--- src/rtl/waveform_analyzer.sv ---
// Square-wave analyzer: measures period and high time of I_WAVE and recovers the
// 11-bit frequency code and 2-bit duty code that the channel generator was programmed with.
module waveform_analyzer #(
    parameter int unsigned PERIOD_W      = 24,
    parameter int unsigned CLKS_PER_UNIT = 763
) (
    input  logic                I_CLK,
    input  logic                I_RESET,
    input  logic                I_WAVE,
    input  logic                I_MEASURE_EN,
    output logic [PERIOD_W-1:0] O_PERIOD,
    output logic [PERIOD_W-1:0] O_HIGH,
    output logic [1:0]          O_DUTY_CYCLE,
    output logic [10:0]         O_FREQUENCY,
    output logic                O_VALID,
    output logic                O_RANGE_ERR,
    output logic                O_TIMEOUT,
    output logic                O_OVERRUN
);

    localparam int unsigned DW   = PERIOD_W + 1;
    localparam int unsigned XW   = PERIOD_W + 5;
    localparam int unsigned SC_W = $clog2(DW + 1);

    localparam logic [DW:0]         DIVISOR   = (DW + 1)'(CLKS_PER_UNIT);
    localparam logic [DW-1:0]       HALF_UNIT = DW'(CLKS_PER_UNIT / 2);
    localparam logic [PERIOD_W-1:0] CNT_MAX   = '1;
    localparam logic [SC_W-1:0]     STEPS     = SC_W'(DW);

    typedef enum logic [0:0] {StIdle, StMeasure} state_e;

    // Input conditioning
    logic [1:0] sync_q;
    logic       prev_q;
    logic       wave_s, rise, fall;

    always_ff @(posedge I_CLK) begin
        if (I_RESET) begin
            sync_q <= '0;
            prev_q <= 1'b0;
        end else begin
            sync_q <= {sync_q[0], I_WAVE};
            prev_q <= sync_q[1];
        end
    end

    assign wave_s = sync_q[1];
    assign rise   = wave_s & ~prev_q;
    assign fall   = ~wave_s & prev_q;

    // Measurement FSM
    state_e              state_q, state_d;
    logic [PERIOD_W-1:0] cnt_q, cnt_d;
    logic [PERIOD_W-1:0] high_cnt_q, high_cnt_d;
    logic                high_open_q, high_open_d;
    logic                handoff, timeout;
    logic [PERIOD_W-1:0] meas_high;

    always_comb begin
        state_d     = state_q;
        cnt_d       = cnt_q;
        high_cnt_d  = high_cnt_q;
        high_open_d = high_open_q;
        handoff     = 1'b0;
        timeout     = 1'b0;
        unique case (state_q)
            StIdle: begin
                if (I_MEASURE_EN && rise) begin
                    state_d     = StMeasure;
                    cnt_d       = PERIOD_W'(1);
                    high_cnt_d  = '0;
                    high_open_d = 1'b1;
                end
            end
            StMeasure: begin
                cnt_d = cnt_q + PERIOD_W'(1);
                if (!I_MEASURE_EN) begin
                    state_d = StIdle;
                end else if (rise) begin
                    // Next period starts on the same cycle the current one closes
                    handoff     = 1'b1;
                    cnt_d       = PERIOD_W'(1);
                    high_cnt_d  = '0;
                    high_open_d = 1'b1;
                end else if (cnt_q == CNT_MAX) begin
                    timeout = 1'b1;
                    state_d = StIdle;
                end else if (fall && high_open_q) begin
                    high_cnt_d  = cnt_q;
                    high_open_d = 1'b0;
                end
            end
            default: state_d = StIdle;
        endcase
    end

    always_ff @(posedge I_CLK) begin
        if (I_RESET) begin
            state_q     <= StIdle;
            cnt_q       <= '0;
            high_cnt_q  <= '0;
            high_open_q <= 1'b0;
        end else begin
            state_q     <= state_d;
            cnt_q       <= cnt_d;
            high_cnt_q  <= high_cnt_d;
            high_open_q <= high_open_d;
        end
    end

    // A period with no observed fall is treated as fully high
    assign meas_high = high_open_q ? cnt_q : high_cnt_q;

    // Duty classification against midpoints of 1/8, 2/8, 4/8, 6/8
    logic [XW-1:0] p_ext, h16, p3, p6, p10;
    logic [1:0]    duty_calc;

    always_comb begin
        p_ext = XW'(cnt_q);
        h16   = XW'(meas_high) << 4;
        p3    = (p_ext << 1) + p_ext;
        p6    = p3 << 1;
        p10   = (p_ext << 3) + (p_ext << 1);
        if (h16 < p3) begin
            duty_calc = 2'b00;
        end else if (h16 < p6) begin
            duty_calc = 2'b01;
        end else if (h16 < p10) begin
            duty_calc = 2'b10;
        end else begin
            duty_calc = 2'b11;
        end
    end

    // Restoring divider; quotient bits shift into the dividend register from the LSB
    logic                busy_q;
    logic [SC_W-1:0]     step_q;
    logic [DW-1:0]       dvd_q, rem_q;
    logic [PERIOD_W-1:0] pend_period_q, pend_high_q;
    logic [1:0]          pend_duty_q;

    logic [DW:0]   rem_shift;
    logic          q_bit;
    logic [DW-1:0] rem_next, quot_next;
    logic          done, accept, overrun, in_range;
    logic [31:0]   n_ext;
    logic [10:0]   freq_calc;

    always_comb begin
        rem_shift = {rem_q, dvd_q[DW-1]};
        q_bit     = (rem_shift >= DIVISOR);
        rem_next  = q_bit ? DW'(rem_shift - DIVISOR) : rem_shift[DW-1:0];
        quot_next = {dvd_q[DW-2:0], q_bit};
        done      = busy_q && (step_q == SC_W'(1));
        accept    = handoff && (!busy_q || done);
        overrun   = handoff && busy_q && !done;
        n_ext     = 32'(quot_next);
        in_range  = (n_ext != 32'd0) && (n_ext <= 32'd2048);
        freq_calc = 11'(32'd2048 - n_ext);
    end

    always_ff @(posedge I_CLK) begin
        if (I_RESET) begin
            busy_q        <= 1'b0;
            step_q        <= '0;
            dvd_q         <= '0;
            rem_q         <= '0;
            pend_period_q <= '0;
            pend_high_q   <= '0;
            pend_duty_q   <= '0;
            O_PERIOD      <= '0;
            O_HIGH        <= '0;
            O_DUTY_CYCLE  <= '0;
            O_FREQUENCY   <= '0;
            O_VALID       <= 1'b0;
            O_RANGE_ERR   <= 1'b0;
            O_TIMEOUT     <= 1'b0;
            O_OVERRUN     <= 1'b0;
        end else begin
            O_VALID     <= 1'b0;
            O_RANGE_ERR <= 1'b0;
            O_TIMEOUT   <= timeout;
            O_OVERRUN   <= overrun;
            if (busy_q) begin
                dvd_q  <= quot_next;
                rem_q  <= rem_next;
                step_q <= step_q - SC_W'(1);
            end
            if (done) begin
                busy_q       <= 1'b0;
                O_PERIOD     <= pend_period_q;
                O_HIGH       <= pend_high_q;
                O_DUTY_CYCLE <= pend_duty_q;
                if (in_range) begin
                    O_FREQUENCY <= freq_calc;
                    O_VALID     <= 1'b1;
                end else begin
                    O_RANGE_ERR <= 1'b1;
                end
            end
            // Accepting a new period overrides the step update above
            if (accept) begin
                busy_q        <= 1'b1;
                step_q        <= STEPS;
                dvd_q         <= {1'b0, cnt_q} + HALF_UNIT;
                rem_q         <= '0;
                pend_period_q <= cnt_q;
                pend_high_q   <= meas_high;
                pend_duty_q   <= duty_calc;
            end
        end
    end

endmodule

--- config.mk ---
export PLATFORM = asap7
export DESIGN_NAME = waveform_analyzer
export DESIGN_NICKNAME = d
export VERILOG_FILES = /design/src/rtl/waveform_analyzer.sv
export SDC_FILE = /design/constraint.sdc
export NUM_CORES = 1
export LEC_CHECK = 0
export BUFFER_PORTS_ARGS = -buffer_cell BUFx2_ASAP7_75t_R
export CORE_MARGIN = 1.5
export CORE_UTILIZATION = 46
export CORNER = BC
export CTS_CLUSTER_SIZE = 12
export DETAILED_ROUTE_END_ITERATION = 6
export GPL_ROUTABILITY_DRIVEN = 0
export SYNTH_ARGS = -nofsm -noshare
export SYNTH_HDL_FRONTEND = slang
export SYNTH_SLANG_ARGS = --single-unit
--- constraint.sdc ---
# times in ps, capacitances in fF
create_clock -name I_CLK -period 450 [get_ports I_CLK]
set_input_delay 67.5 -clock I_CLK [delete_from_list [all_inputs] [get_ports I_CLK]]
set_output_delay 67.5 -clock I_CLK [all_outputs]
set_load 2 [all_outputs]
### Word level (Yosys, flattened, before mapping)

Cells that the tools add are included.

* bits in registers: 224
* output and inout port bits: 65
* word-level logic and storage cells: 103

* add/subtract/negate cells: 7
* order comparisons: 5
* equality and inequality tests: 6
* multiplexer cells: 38
* bitwise operators: 7
* reduce and logical (&&, ||, !) cells: 18

Operators with widths (count)
* $mux 24: 9
* $pmux 24 s2: 2
* $mux 25: 3
* $add 27x25->28: 1
* $lt 28x26->1: 1
* $lt 28x27->1: 1
* $lt 28x28->1: 1
* $add 25x24->26: 1
* $ge 26x10->1 const B: 1
* $add 24x9->25 const B: 1
* $le 25x12->1 const B: 1
* $reduce_bool 25->1: 1
* $sub 25x10->25 const B: 1
* $add 24x1->24 const B: 1
* $eq 24x24->1 const B: 1
* $mux 1: 18
* $sub 1x11->11 const A: 1
* $mux 5: 2
* $logic_and 1x1->1: 7
* $eq 5x1->1 const B: 1
* $not 1->1: 5
* $sub 5x1->5 const B: 1
* $mux 2: 2
* $ne 2x2->1 const B: 2
* 11 further kinds: 16

### Depth between registers and ports, before layout

Gate-level depths: netlist (run 1).

* word-level depth: 8
* mapped depth: 16
* depth with buffers taken out: 14

### Worst setup path after synthesis (run 1)

OpenSTA, ideal clock, no wires.

* path type: register -> register
* start point: register cnt_q[0]
* end point: register pend_duty_q[0]
* library setup time: 15.2 ps
* data arrival time: 386.9 ps
* required time: 434.8 ps
* slack: 47.9 ps
* cell stages (with the launch flop): 17
* buffers on the path: 2
* clock period less this slack: 402.1 ps
* cell sequence: DFFHQNx1 > BUFx2 > BUFx2 > OR2x2 > FAx1 > INVx1 > MAJx2 > OA21x2 > OR4x1 > AO221x1 > AO21x1 > XNOR2x2 > XNOR2x2 > AND3x1 > AND5x1 > AO211x2 > OA211x2

* word-level cells in the longest chain between the ends: 5
* elaborated cells on any way between the ends: 9

RTL lines
* start, declared: line 53 `logic [PERIOD_W-1:0] cnt_q, cnt_d;`
* start signal, assigned: line 105 `cnt_q <= cnt_d;`
* $add 27x25->28 / $mux 24 (equally long branches): line 123, 112
* $lt 28x28->1: line 128 `end else if (h16 < p10) begin`
* $mux 1: line 128
* $mux 2: line 126 `end else if (h16 < p6) begin`
* $mux 2 *: line 124 `if (h16 < p3) begin`
* end signal, assigned: line 209 `pend_duty_q <= duty_calc;`
* end, declared: line 140 `logic [1:0] pend_duty_q;`

Every way passes the cells marked *; elsewhere a longest branch is shown, timed or not.
A chain may end at the register's enable or synchronous reset.

### Worst setup path in the final report (run 1)

* start point: register cnt_q[3]
* end point: register pend_duty_q[0]

The elaborated chain is that of the path after synthesis.

==> metrics.csv, run 1 <==
stage,metric,value,unit
critical_path,critPathLaunchType,register,
drt,ant_nets,0,
timing,slew_headroom,48.8,%
timing,finalWorstSetupSlack,48.7,ps
clock_tree,clkTransAtPathRegs,11,ps
synth,ys_ff_latch,224,
critical_path,rrSetupSlack,49,ps
cells_and_area,drive_above_1_share,40.4,%
grt,grt_pass1_wl,8470,um
grt,grt_use_m2,26.1,%
power,worst_ir_drop_vdd,3780,uV
drt,wl_m4,486,um
clock_tree,cts_sinks,224,
worst_hold_path,min_from,I_WAVE,
drt,viasPerCell,8.44,
floorplanning,dieArea,661,um2
clock_tree,clock_path_buffers,3,
cells_and_area,final_common_cell,DFFHQNx1,
grt,use_m4,1.73,%
drt,dr.pass1.iters,4,
worst_hold_path,hold_end,sync_q[0],
clock_tree,cts_tree,built,
timing,worstMarginPinSlew,164,ps
timing,setup_tns,0,ps
synth,async_reset_ff_share,0,%
grt,busiest_layer,M2,
synth,yosys.area.top_type_share,27.5,%
cells_and_area,final_cell_mix,"224 x DFFHQNx1, 177 x NAND2x1, 153 x INVx1, 145 x OA211x2, 122 x AO21x1",
synth,ys.flop_type,DFFHQNx1,
worst_hold_path,hold_path_depth,2,
drt,wl_m3,2580,um
clock_tree,ctsHtreeMaxLevel,1,
timing,hold_viol,0,
flow_run,max_cap_violations,0,
clock_tree,insertion_delay,70,ps
critical_path,ff2ff_path_depth,13,
cells_and_area,syn_to_final_growth,4.38,%
timing,max_freq,2490,MHz
synth,syn_avg_cell_area,0.122,um2
place,hpwl,4200,um
synth,syn_nets,1944,
drt,vias,17700,
place,dpl.cell_count,2079,
floorplanning,fp.dieW,25.7,um
outcome,status,"finished, final reports clean",
power,p_leak,188,nW
critical_path,cp-startpoint,cnt_q[3],
clock_tree,ctsRootBufferMaster,BUFx8,
critical_path,arrival,463,ps
timing,finalMaxSlewViolations,0,
grt,grt_pass1_vias,15200,
drt,drt-m2-wl,2480,um
critical_path,r2r_start,cnt_q[3],
synth,ys_warn_count,1,
worst_hold_path,hold_path.class,in2reg,
synth,ys_seq_area_share,27.5,%
timing,finalCritPeriodShare,89.2,%
timing,layout_min_cycle_time,401,ps
cells_and_area,antennaDiodeCount,0,
critical_path,criticalPathCategory,reg2reg,
floorplanning,start_util,46.7,%
clock_tree,cts_buffers,22,
critical_path,cp.required,512,ps
timing,rsz0062_at_grt,false,
grt,grt_max_degree,83,
cells_and_area,final_cells,2103,
clock_tree,hold_buffers,0,
drt,remaining_drc_errors,0,
floorplanning,ios,69,
synth,yosys.area.top_type,DFFHQNx1,
drt,wl,5620,um
clock_tree,post_cts_resized,0,
timing,holdWs,12.3,ps
floorplanning,coreArea,508,um2
floorplanning,die_h,25.7,um
synth,synth.cell_area,237,um2
critical_path,path_max_fanout,24,
grt,overflow,0,
power,p_per_area,6420,nW/um2
synth,synth_cell_types,44,
drt,drt-initial-drc-count,496,
place,place_ws,50.3,ps
grt,grt_usage,9.77,%
critical_path,r2r-end,pend_duty_q[0],
grt,m3_usage,18.5,%
synth,synth.area.top_cells,"DFFHQNx1 28%, XNOR2x2 7.3%, OA211x2 7.1%",
place,io_buffers,68,
clock_tree,postCtsSetupBuffers,0,
timing,final-setup-viol-count,0,
critical_path,endpoint_kind,register,
timing,fin_skew,7.06,ps
floorplanning,core.rowCount,83,
drt,wl_per_cell,2.67,um
cells_and_area,nNetsFinal,1942,
synth,syn_inst,1939,
cells_and_area,nFillCells,2559,
## synth_stat cells, types with 26 or more instances
| cell type | n |
|---|---|
| INVx1 | 154 |
| MAJx2 | 33 |
| OAI21x1 | 26 |
| NOR2x1 | 78 |
| AND2x2 | 95 |
| XNOR2x2 | 108 |
| AND4x1 | 34 |
| OR2x2 | 50 |
| OR4x1 | 32 |
| AOI21x1 | 30 |
| AO21x1 | 122 |
| OA211x2 | 145 |
| DFFHQNx1 | 224 |
| BUFx2 | 130 |
| AND3x1 | 58 |
| NAND2x1 | 177 |
| OR3x1 | 105 |
| XOR2x2 | 38 |
| OA21x2 | 118 |
## cell type report
type	count	area [um2]	area share, %
Multi-Input combinational cell	1400	153	61.7
Tap cell	166	4.84	1.96
Timing Repair Buffer	132	10.7	4.33
Clock inverter	1	0.0729	0.0294
Clock buffer	23	6.94	2.80
Inverter	157	6.93	2.80
Sequential cell	224	65.3	26.4
## sequential cells by signal, indices dropped and copies added (netlist names), 2 cells and up
name and cells:
O_PERIOD 24, rem_q 25, dvd_q 25, O_HIGH 24, sync_q 2, pend_high_q 24
pend_period_q 24, O_FREQUENCY 11, pend_duty_q 2, high_cnt_q 24, step_q 5, cnt_q 24
O_DUTY_CYCLE 2
## power breakdown
part	switching [mW]	internal [mW]	leakage (nW)
clock	0.292	0.436	7.03
combinational	0.0539	0.0494	144
sequential	0.00176	0.758	37.0
## per-stage QoR
stage          area [um2]  total power [mW]  utilization, %
3_3_place_gp          241             0.883            47.3
2_1_floorplan         237             0.874               -
6_report              248              1.59            48.7
3_5_place_dp          241             0.883            47.3
5_1_grt               248              1.63            48.7
4_1_cts               248              1.60            48.7
## layer usage
layer / share of wire, % / vias up
M4: 8.6 / 76
M5: 1.3 / 2
M6: 0 / 0
M3: 46 / 969
M7: 0 / -
M1: - / 6785
M2: 44 / 9910
## critical path, cell delays in order, from the launching register on
cell	delay, ps
DFFHQNx1	56
BUFx3	38
OR4x1	35
AND5x1	27
OR2x2	20
OA211x2	29
XNOR2x1	26
XNOR2x1	19
AO221x1	23
OR5x1	32
OA211x2	23
OA211x2	25
AO211x2	17
OA211x2	21
## kinds of logic after synthesis
group / Yosys count / synth area share (%)
DFF: 224 / 27.5
and+or+nand+nor: 656 / 25.1
xor gates and xnor gates: 148 / 10.0
adders and majority gates: 34 / 1.91
buffers and inverters: 315 / 8.08
AOI/OAI and AO/OA: 562 / 27.3
## worst max-delay path by stage
stage | endpoint | slack, ps | depth (start not counted)
after global placement | pend_duty_q[0] | 53 | 13
after detailed placement | pend_duty_q[0] | 50 | 13
after CTS | pend_duty_q[0] | 52 | 13
after global routing | pend_duty_q[0] | 41 | 13
final | pend_duty_q[0] | 49 | 13
after floorplan | pend_duty_q[0] | 48 | 16
No activity file was read; power rests on OpenSTA's default activity.
==> inputs of run 2 (changes only) <==
Settings changed: TNS_END_PERCENT from default to 20.
Clock period 450 ps to 400 ps, I/O delays scaled along.
==> run 2 against run 1 <==
Hold slack got worse by 7.8 ps. Count of clock-buffer cells in the layout is the same. Non-clock buffer count grew 16. Register-to-register slack lost 33 ps. Combinational power grew 14%. Sequential cell count unchanged. Global-route usage rose by 0.14 points. Via count grew 0.70%. Utilization up 0.48 points. Critical path depth unchanged. Clock power grew 13%.
==> metrics.csv, run 2 (synthesized netlist as in run 1, its figures left out) <==
stage,metric,value,unit
power,power_frac_comb,6.5,%
floorplanning,coreArea,508,um2
critical_path,arrival,446,ps
grt,grt_max_degree,97,
cells_and_area,final_common_cell,DFFHQNx1,
power,clkPwrFrac,45.8,%
cells_and_area,drive_above_1_share,40.9,%
critical_path,criticalPathCategory,reg2reg,
timing,layout_min_cycle_time,384,ps
floorplanning,die_h,25.7,um
power,power,1.79,mW
drt,wl,5710,um
critical_path,path_max_fanout,19,
clock_tree,cts_sinks,224,
floorplanning,fp.dieW,25.7,um
clock_tree,hold_buffers,0,
clock_tree,post_cts_resized,0,
grt,grt_usage,9.90,%
cells_and_area,nFillCells,2607,
drt,remaining_drc_errors,0,
critical_path,r2r-end,pend_duty_q[0],
worst_hold_path,hold_path.class,in2reg,
critical_path,rrSetupSlack,16,ps
clock_tree,ctsRootBufferMaster,BUFx8,
drt,ant_nets,0,
flow_run,max_cap_violations,0,
timing,worstMarginPinSlew,214,ps
power,p_int,1.40,mW
floorplanning,start_util,46.7,%
clock_tree,cts_buffers,22,
grt,grt_pass1_vias,15100,
drt,drt-initial-drc-count,412,
cells_and_area,multi_input_area,153,um2
cells_and_area,fin_util,49.2,%
cells_and_area,final_cell_mix,"224 x DFFHQNx1, 177 x NAND2x1, 153 x INVx1, 145 x OA211x2, 122 x AO21x1",
drt,dr.pass1.iters,4,
floorplanning,core.rowCount,83,
critical_path,cp.required,462,ps
floorplanning,dieArea,661,um2
cells_and_area,nNetsFinal,1958,
power,p_leak,193,nW
critical_path,r2r_start,cnt_q[8],
clock_tree,postCtsSetupBuffers,0,
drt,vias,17900,
outcome,status,"finished, final reports clean",
clock_tree,clock_path_buffers,3,
cells_and_area,seqCellArea,65.3,um2
drt,viasPerCell,8.43,
timing,final-setup-viol-count,0,
grt,overflow,0,
timing,setup_tns,0,ps
power,p_sw,0.393,mW
cells_and_area,syn_to_final_growth,5.41,%
critical_path,endpoint_kind,register,
timing,finalMaxSlewViolations,0,
clock_tree,clkTransAtPathRegs,9,ps
critical_path,ff2ff_path_depth,13,
clock_tree,ctsHtreeMaxLevel,1,
clock_tree,cts_tree,built,
clock_tree,insertion_delay,71,ps
place,io_buffers,68,
power,p_sw_share,21.9,%
cells_and_area,largestRegisters,"dvd_q (25), rem_q (25)",
worst_hold_path,hold_path_depth,2,
power,pwr-share-seq,47.7,%
timing,hold_viol,0,
timing,fin_skew,7.71,ps
power,p_per_area,7170,nW/um2
timing,finalCritPeriodShare,95.9,%
critical_path,critPathLaunchType,register,
power,worst_ir_drop_vdd,3940,uV
critical_path,cp-startpoint,cnt_q[8],
timing,holdWs,4.49,ps
timing,max_freq,2610,MHz
timing,rsz0062_at_grt,false,
worst_hold_path,hold_end,sync_q[0],
timing,slew_headroom,33.0,%
place,hpwl,4280,um
cells_and_area,antennaDiodeCount,0,
floorplanning,ios,69,
worst_hold_path,min_from,I_WAVE,
drt,wl_per_cell,2.70,um
grt,grt_pass1_wl,8600,um
## run 2: cell types whose count changed in the layout (fill, tap and decap cells not counted)
cell	previous run	this run
BUFx3	61	59
BUFx6f	3	21
## run 2: routing by layer
layer	wire length, um	up-vias	GRT usage [%]	share of wire [%]
M7	0	-	0	0
M6	0	0	0	0
M5	71	0	1.03	1.2
M4	498	86	2.00	8.7
M3	2590	965	18.6	45
M2	2560	10000	26.5	45
M1	-	6816	-	-
## run 2: worst max-delay path by stage
| stage | endpoint | cells after the start |
|---|---|---|
| global placement | pend_duty_q[0] | 13 |
| detailed placement | pend_duty_q[0] | 13 |
| floorplan | pend_duty_q[0] | 16 |
| finish | pend_duty_q[0] | 13 |
| CTS | pend_duty_q[0] | 13 |
| global route | pend_duty_q[0] | 13 |
## run 2: area by class of cell
class	count	share of cell area, %
Tap cell	166	1.94
Sequential cell	224	26.1
Timing Repair Buffer	148	5.27
Multi-Input combinational cell	1400	61.1
Inverter	157	2.77
Clock buffer	23	2.78
Clock inverter	1	0.0292
## run 2: power groups by stage
stage / combinational, mW / clock, mW / sequential (mW)
finish: 0.117 / 0.821 / 0.854
global route: 0.122 / 0.862 / 0.852
CTS: 0.117 / 0.833 / 0.855
detailed placement: 0.117 / 0 / 0.877
global placement: 0.117 / 0 / 0.877
floorplan: 0.106 / 0 / 0.877
## run 2: stage by stage
step / cell area [um2] / setup WS (ps) / instances
5_1_grt: 250 / 9.33 / 2119
6_report: 250 / 16.2 / 2119
3_5_place_dp: 243 / 20.6 / 2095
4_1_cts: 250 / 20.2 / 2119
3_3_place_gp: 243 / 23.2 / 2095
2_1_floorplan: 237 / 2.78 / 1939
## run 2: worst max-delay path: stages (launching register included)
cell      delay (ps)
DFFHQNx1          50
BUFx6f            25
BUFx3             23
OR4x1             30
AO32x1            25
OA211x2           30
XNOR2x1           26
XNOR2x1           19
AO221x1           22
OR5x1             33
OA211x2           23
OA211x2           25
AO211x2           17
OA211x2           21
==> inputs of run 3 (changes only) <==
Settings changed: PLACE_DENSITY from default to 0.64.
==> run 3 against run 2 <==
Total power is essentially flat. Register-to-register slack hardly changed. Combinational power about the same. Critical endpoint is now dvd_q[22]. Hold slack improved by 12 ps. Utilization fell by 0.13 points. Largest cell class unchanged. Die area stayed put.
==> metrics.csv, run 3 (synthesized netlist as in run 1, its figures left out) <==
stage,metric,value,unit
critical_path,endpoint,dvd_q[22],
power,p_leak,192,nW
cells_and_area,final_cells,2114,
cells_and_area,final_cell_mix,"223 x DFFHQNx1, 177 x NAND2x1, 153 x INVx1, 145 x OA211x2, 122 x AO21x1",
drt,wl,5480,um
timing,max_freq,2600,MHz
drt,ant_nets,0,
clock_tree,clock_path_buffers,3,
critical_path,r2r-end,dvd_q[22],
clock_tree,insertion_delay,70,ps
timing,finalMaxSlewViolations,0,
place,io_buffers,68,
clock_tree,ctsRootBufferMaster,BUFx8,
timing,worstMarginPinSlew,248,ps
place,place_ws,16.3,ps
grt,grt_max_degree,128,
critical_path,critPathLaunchType,register,
floorplanning,dieArea,661,um2
critical_path,endpoint_kind,register,
cells_and_area,syn_to_final_growth,5.13,%
critical_path,ff2ff_path_depth,13,
timing,finalWorstSetupSlack,15.1,ps
drt,wl_m3,2510,um
drt,remaining_drc_errors,0,
floorplanning,core.rowCount,83,
cells_and_area,seqCellArea,65.3,um2
timing,setup_tns,0,ps
critical_path,cp.required,452,ps
clock_tree,clkTransAtPathRegs,10,ps
drt,dr.pass1.iters,4,
clock_tree,cts_tree,built,
clock_tree,cts_sinks,224,
floorplanning,fp.dieW,25.7,um
drt,vias,17800,
drt,drt-m2-wl,2370,um
drt,drt-initial-drc-count,466,
cells_and_area,antennaDiodeCount,0,
critical_path,r2r_start,cnt_q[5],
floorplanning,coreArea,508,um2
timing,final-setup-viol-count,0,
power,p_per_area,7190,nW/um2
clock_tree,cts_buffers,22,
power,worst_ir_drop_vdd,4720,uV
timing,slew_headroom,22.6,%
critical_path,cp-startpoint,cnt_q[5],
floorplanning,die_h,25.7,um
timing,rsz0062_at_grt,false,
place,hpwl,4100,um
cells_and_area,drive_above_1_share,40.8,%
grt,grt_pass1_wl,8360,um
grt,grt_usage,9.53,%
grt,overflow,0,
clock_tree,ctsHtreeMaxLevel,1,
cells_and_area,nFillCells,2552,
critical_path,arrival,437,ps
drt,viasPerCell,8.40,
flow_run,max_cap_violations,0,
critical_path,criticalPathCategory,reg2reg,
cells_and_area,largestRegisters,"dvd_q (25), rem_q (25)",
timing,layout_min_cycle_time,385,ps
drt,wl_per_cell,2.59,um
drt,routed.top_layer,M5,
cells_and_area,final_common_cell,DFFHQNx1,
timing,finalCritPeriodShare,96.2,%
critical_path,rrSetupSlack,15,ps
worst_hold_path,hold_path.class,in2reg,
cells_and_area,multi_input_area,153,um2
place,dpl.cell_count,2089,
outcome,status,"finished, final reports clean",
timing,hold_viol,0,
floorplanning,ios,69,
grt,grt_pass1_vias,15400,
drt,wl_m4,509,um
critical_path,path_max_fanout,13,
floorplanning,start_util,46.7,%
timing,fin_skew,7.18,ps
cells_and_area,nNetsFinal,1953,
-- run 3: cell type report --
cell class              instances  share of cell area [%]
flip-flops and latches        224                    26.2
inverters                     157                    2.78
well taps                     166                    1.94
clock buffers                  23                    2.78
multi-input cells            1400                    61.3
repair buffers                143                    5.01
clock inverters                 1                  0.0292
-- run 3: where the power goes --
part / internal (mW) / total [mW] / switching, mW / leakage [nW]
logic: 0.0564 / 0.117 / 0.0603 / 148
registers: 0.852 / 0.854 / 0.00191 / 37.0
clock network: 0.491 / 0.822 / 0.331 / 7.03
total: 1.40 / 1.79 / 0.393 / 192
-- run 3: repair_timing --
item,4_1_cts,5_1_grt
setup buffers,0,0
hold endpoints to repair,0,1
resized for setup,0,1
hold buffers,0,1
setup endpoints to repair,0,1
-- run 3: worst min path at each step --
stage                     startpoint        end  slack [ps]  cells after the start
final                         I_WAVE  sync_q[0]          16                      3
after global routing          I_WAVE  sync_q[0]          13                      3
after CTS                     I_WAVE  sync_q[0]         0.3                      2
after detailed placement   sync_q[0]  sync_q[1]          33                      1
after global placement     sync_q[0]  sync_q[1]          33                      1
after floorplan            sync_q[0]  sync_q[1]          33                      1
-- run 3: routing by layer --
metal | up-vias | track usage, %
M1 | 6807 | -
M2 | 9832 | 25.3
M3 | 1051 | 18.0
M4 | 75 | 1.79
M5 | 0 | 1.21
M6 | 0 | 0
M7 | - | 0
-- run 3: through the flow --
| stage | area [um2] | power [mW] | util (%) | hold slack [ps] |
|---|---|---|---|---|
| floorplan | 237 | 0.983 | - | 32.8 |
| global placement | 242 | 0.993 | 47.7 | 33.3 |
| detailed placement | 242 | 0.994 | 47.7 | 33.1 |
| CTS | 249 | 1.80 | 49.0 | 0.333 |
| global route | 249 | 1.83 | 49.1 | 12.8 |
| finish | 249 | 1.79 | 49.1 | 16.1 |
-- run 3: worst max-delay path, cell delays in order, from the launching register on --
cell	delay, ps
DFFHQNx2	61
BUFx3	29
AND2x2	20
AND3x1	15
AND2x2	18
OA21x2	21
OR3x1	27
OR2x2	24
OR3x1	32
OR3x1	34
OR3x1	30
OR3x1	24
XNOR2x2	19
AOI21x1	9
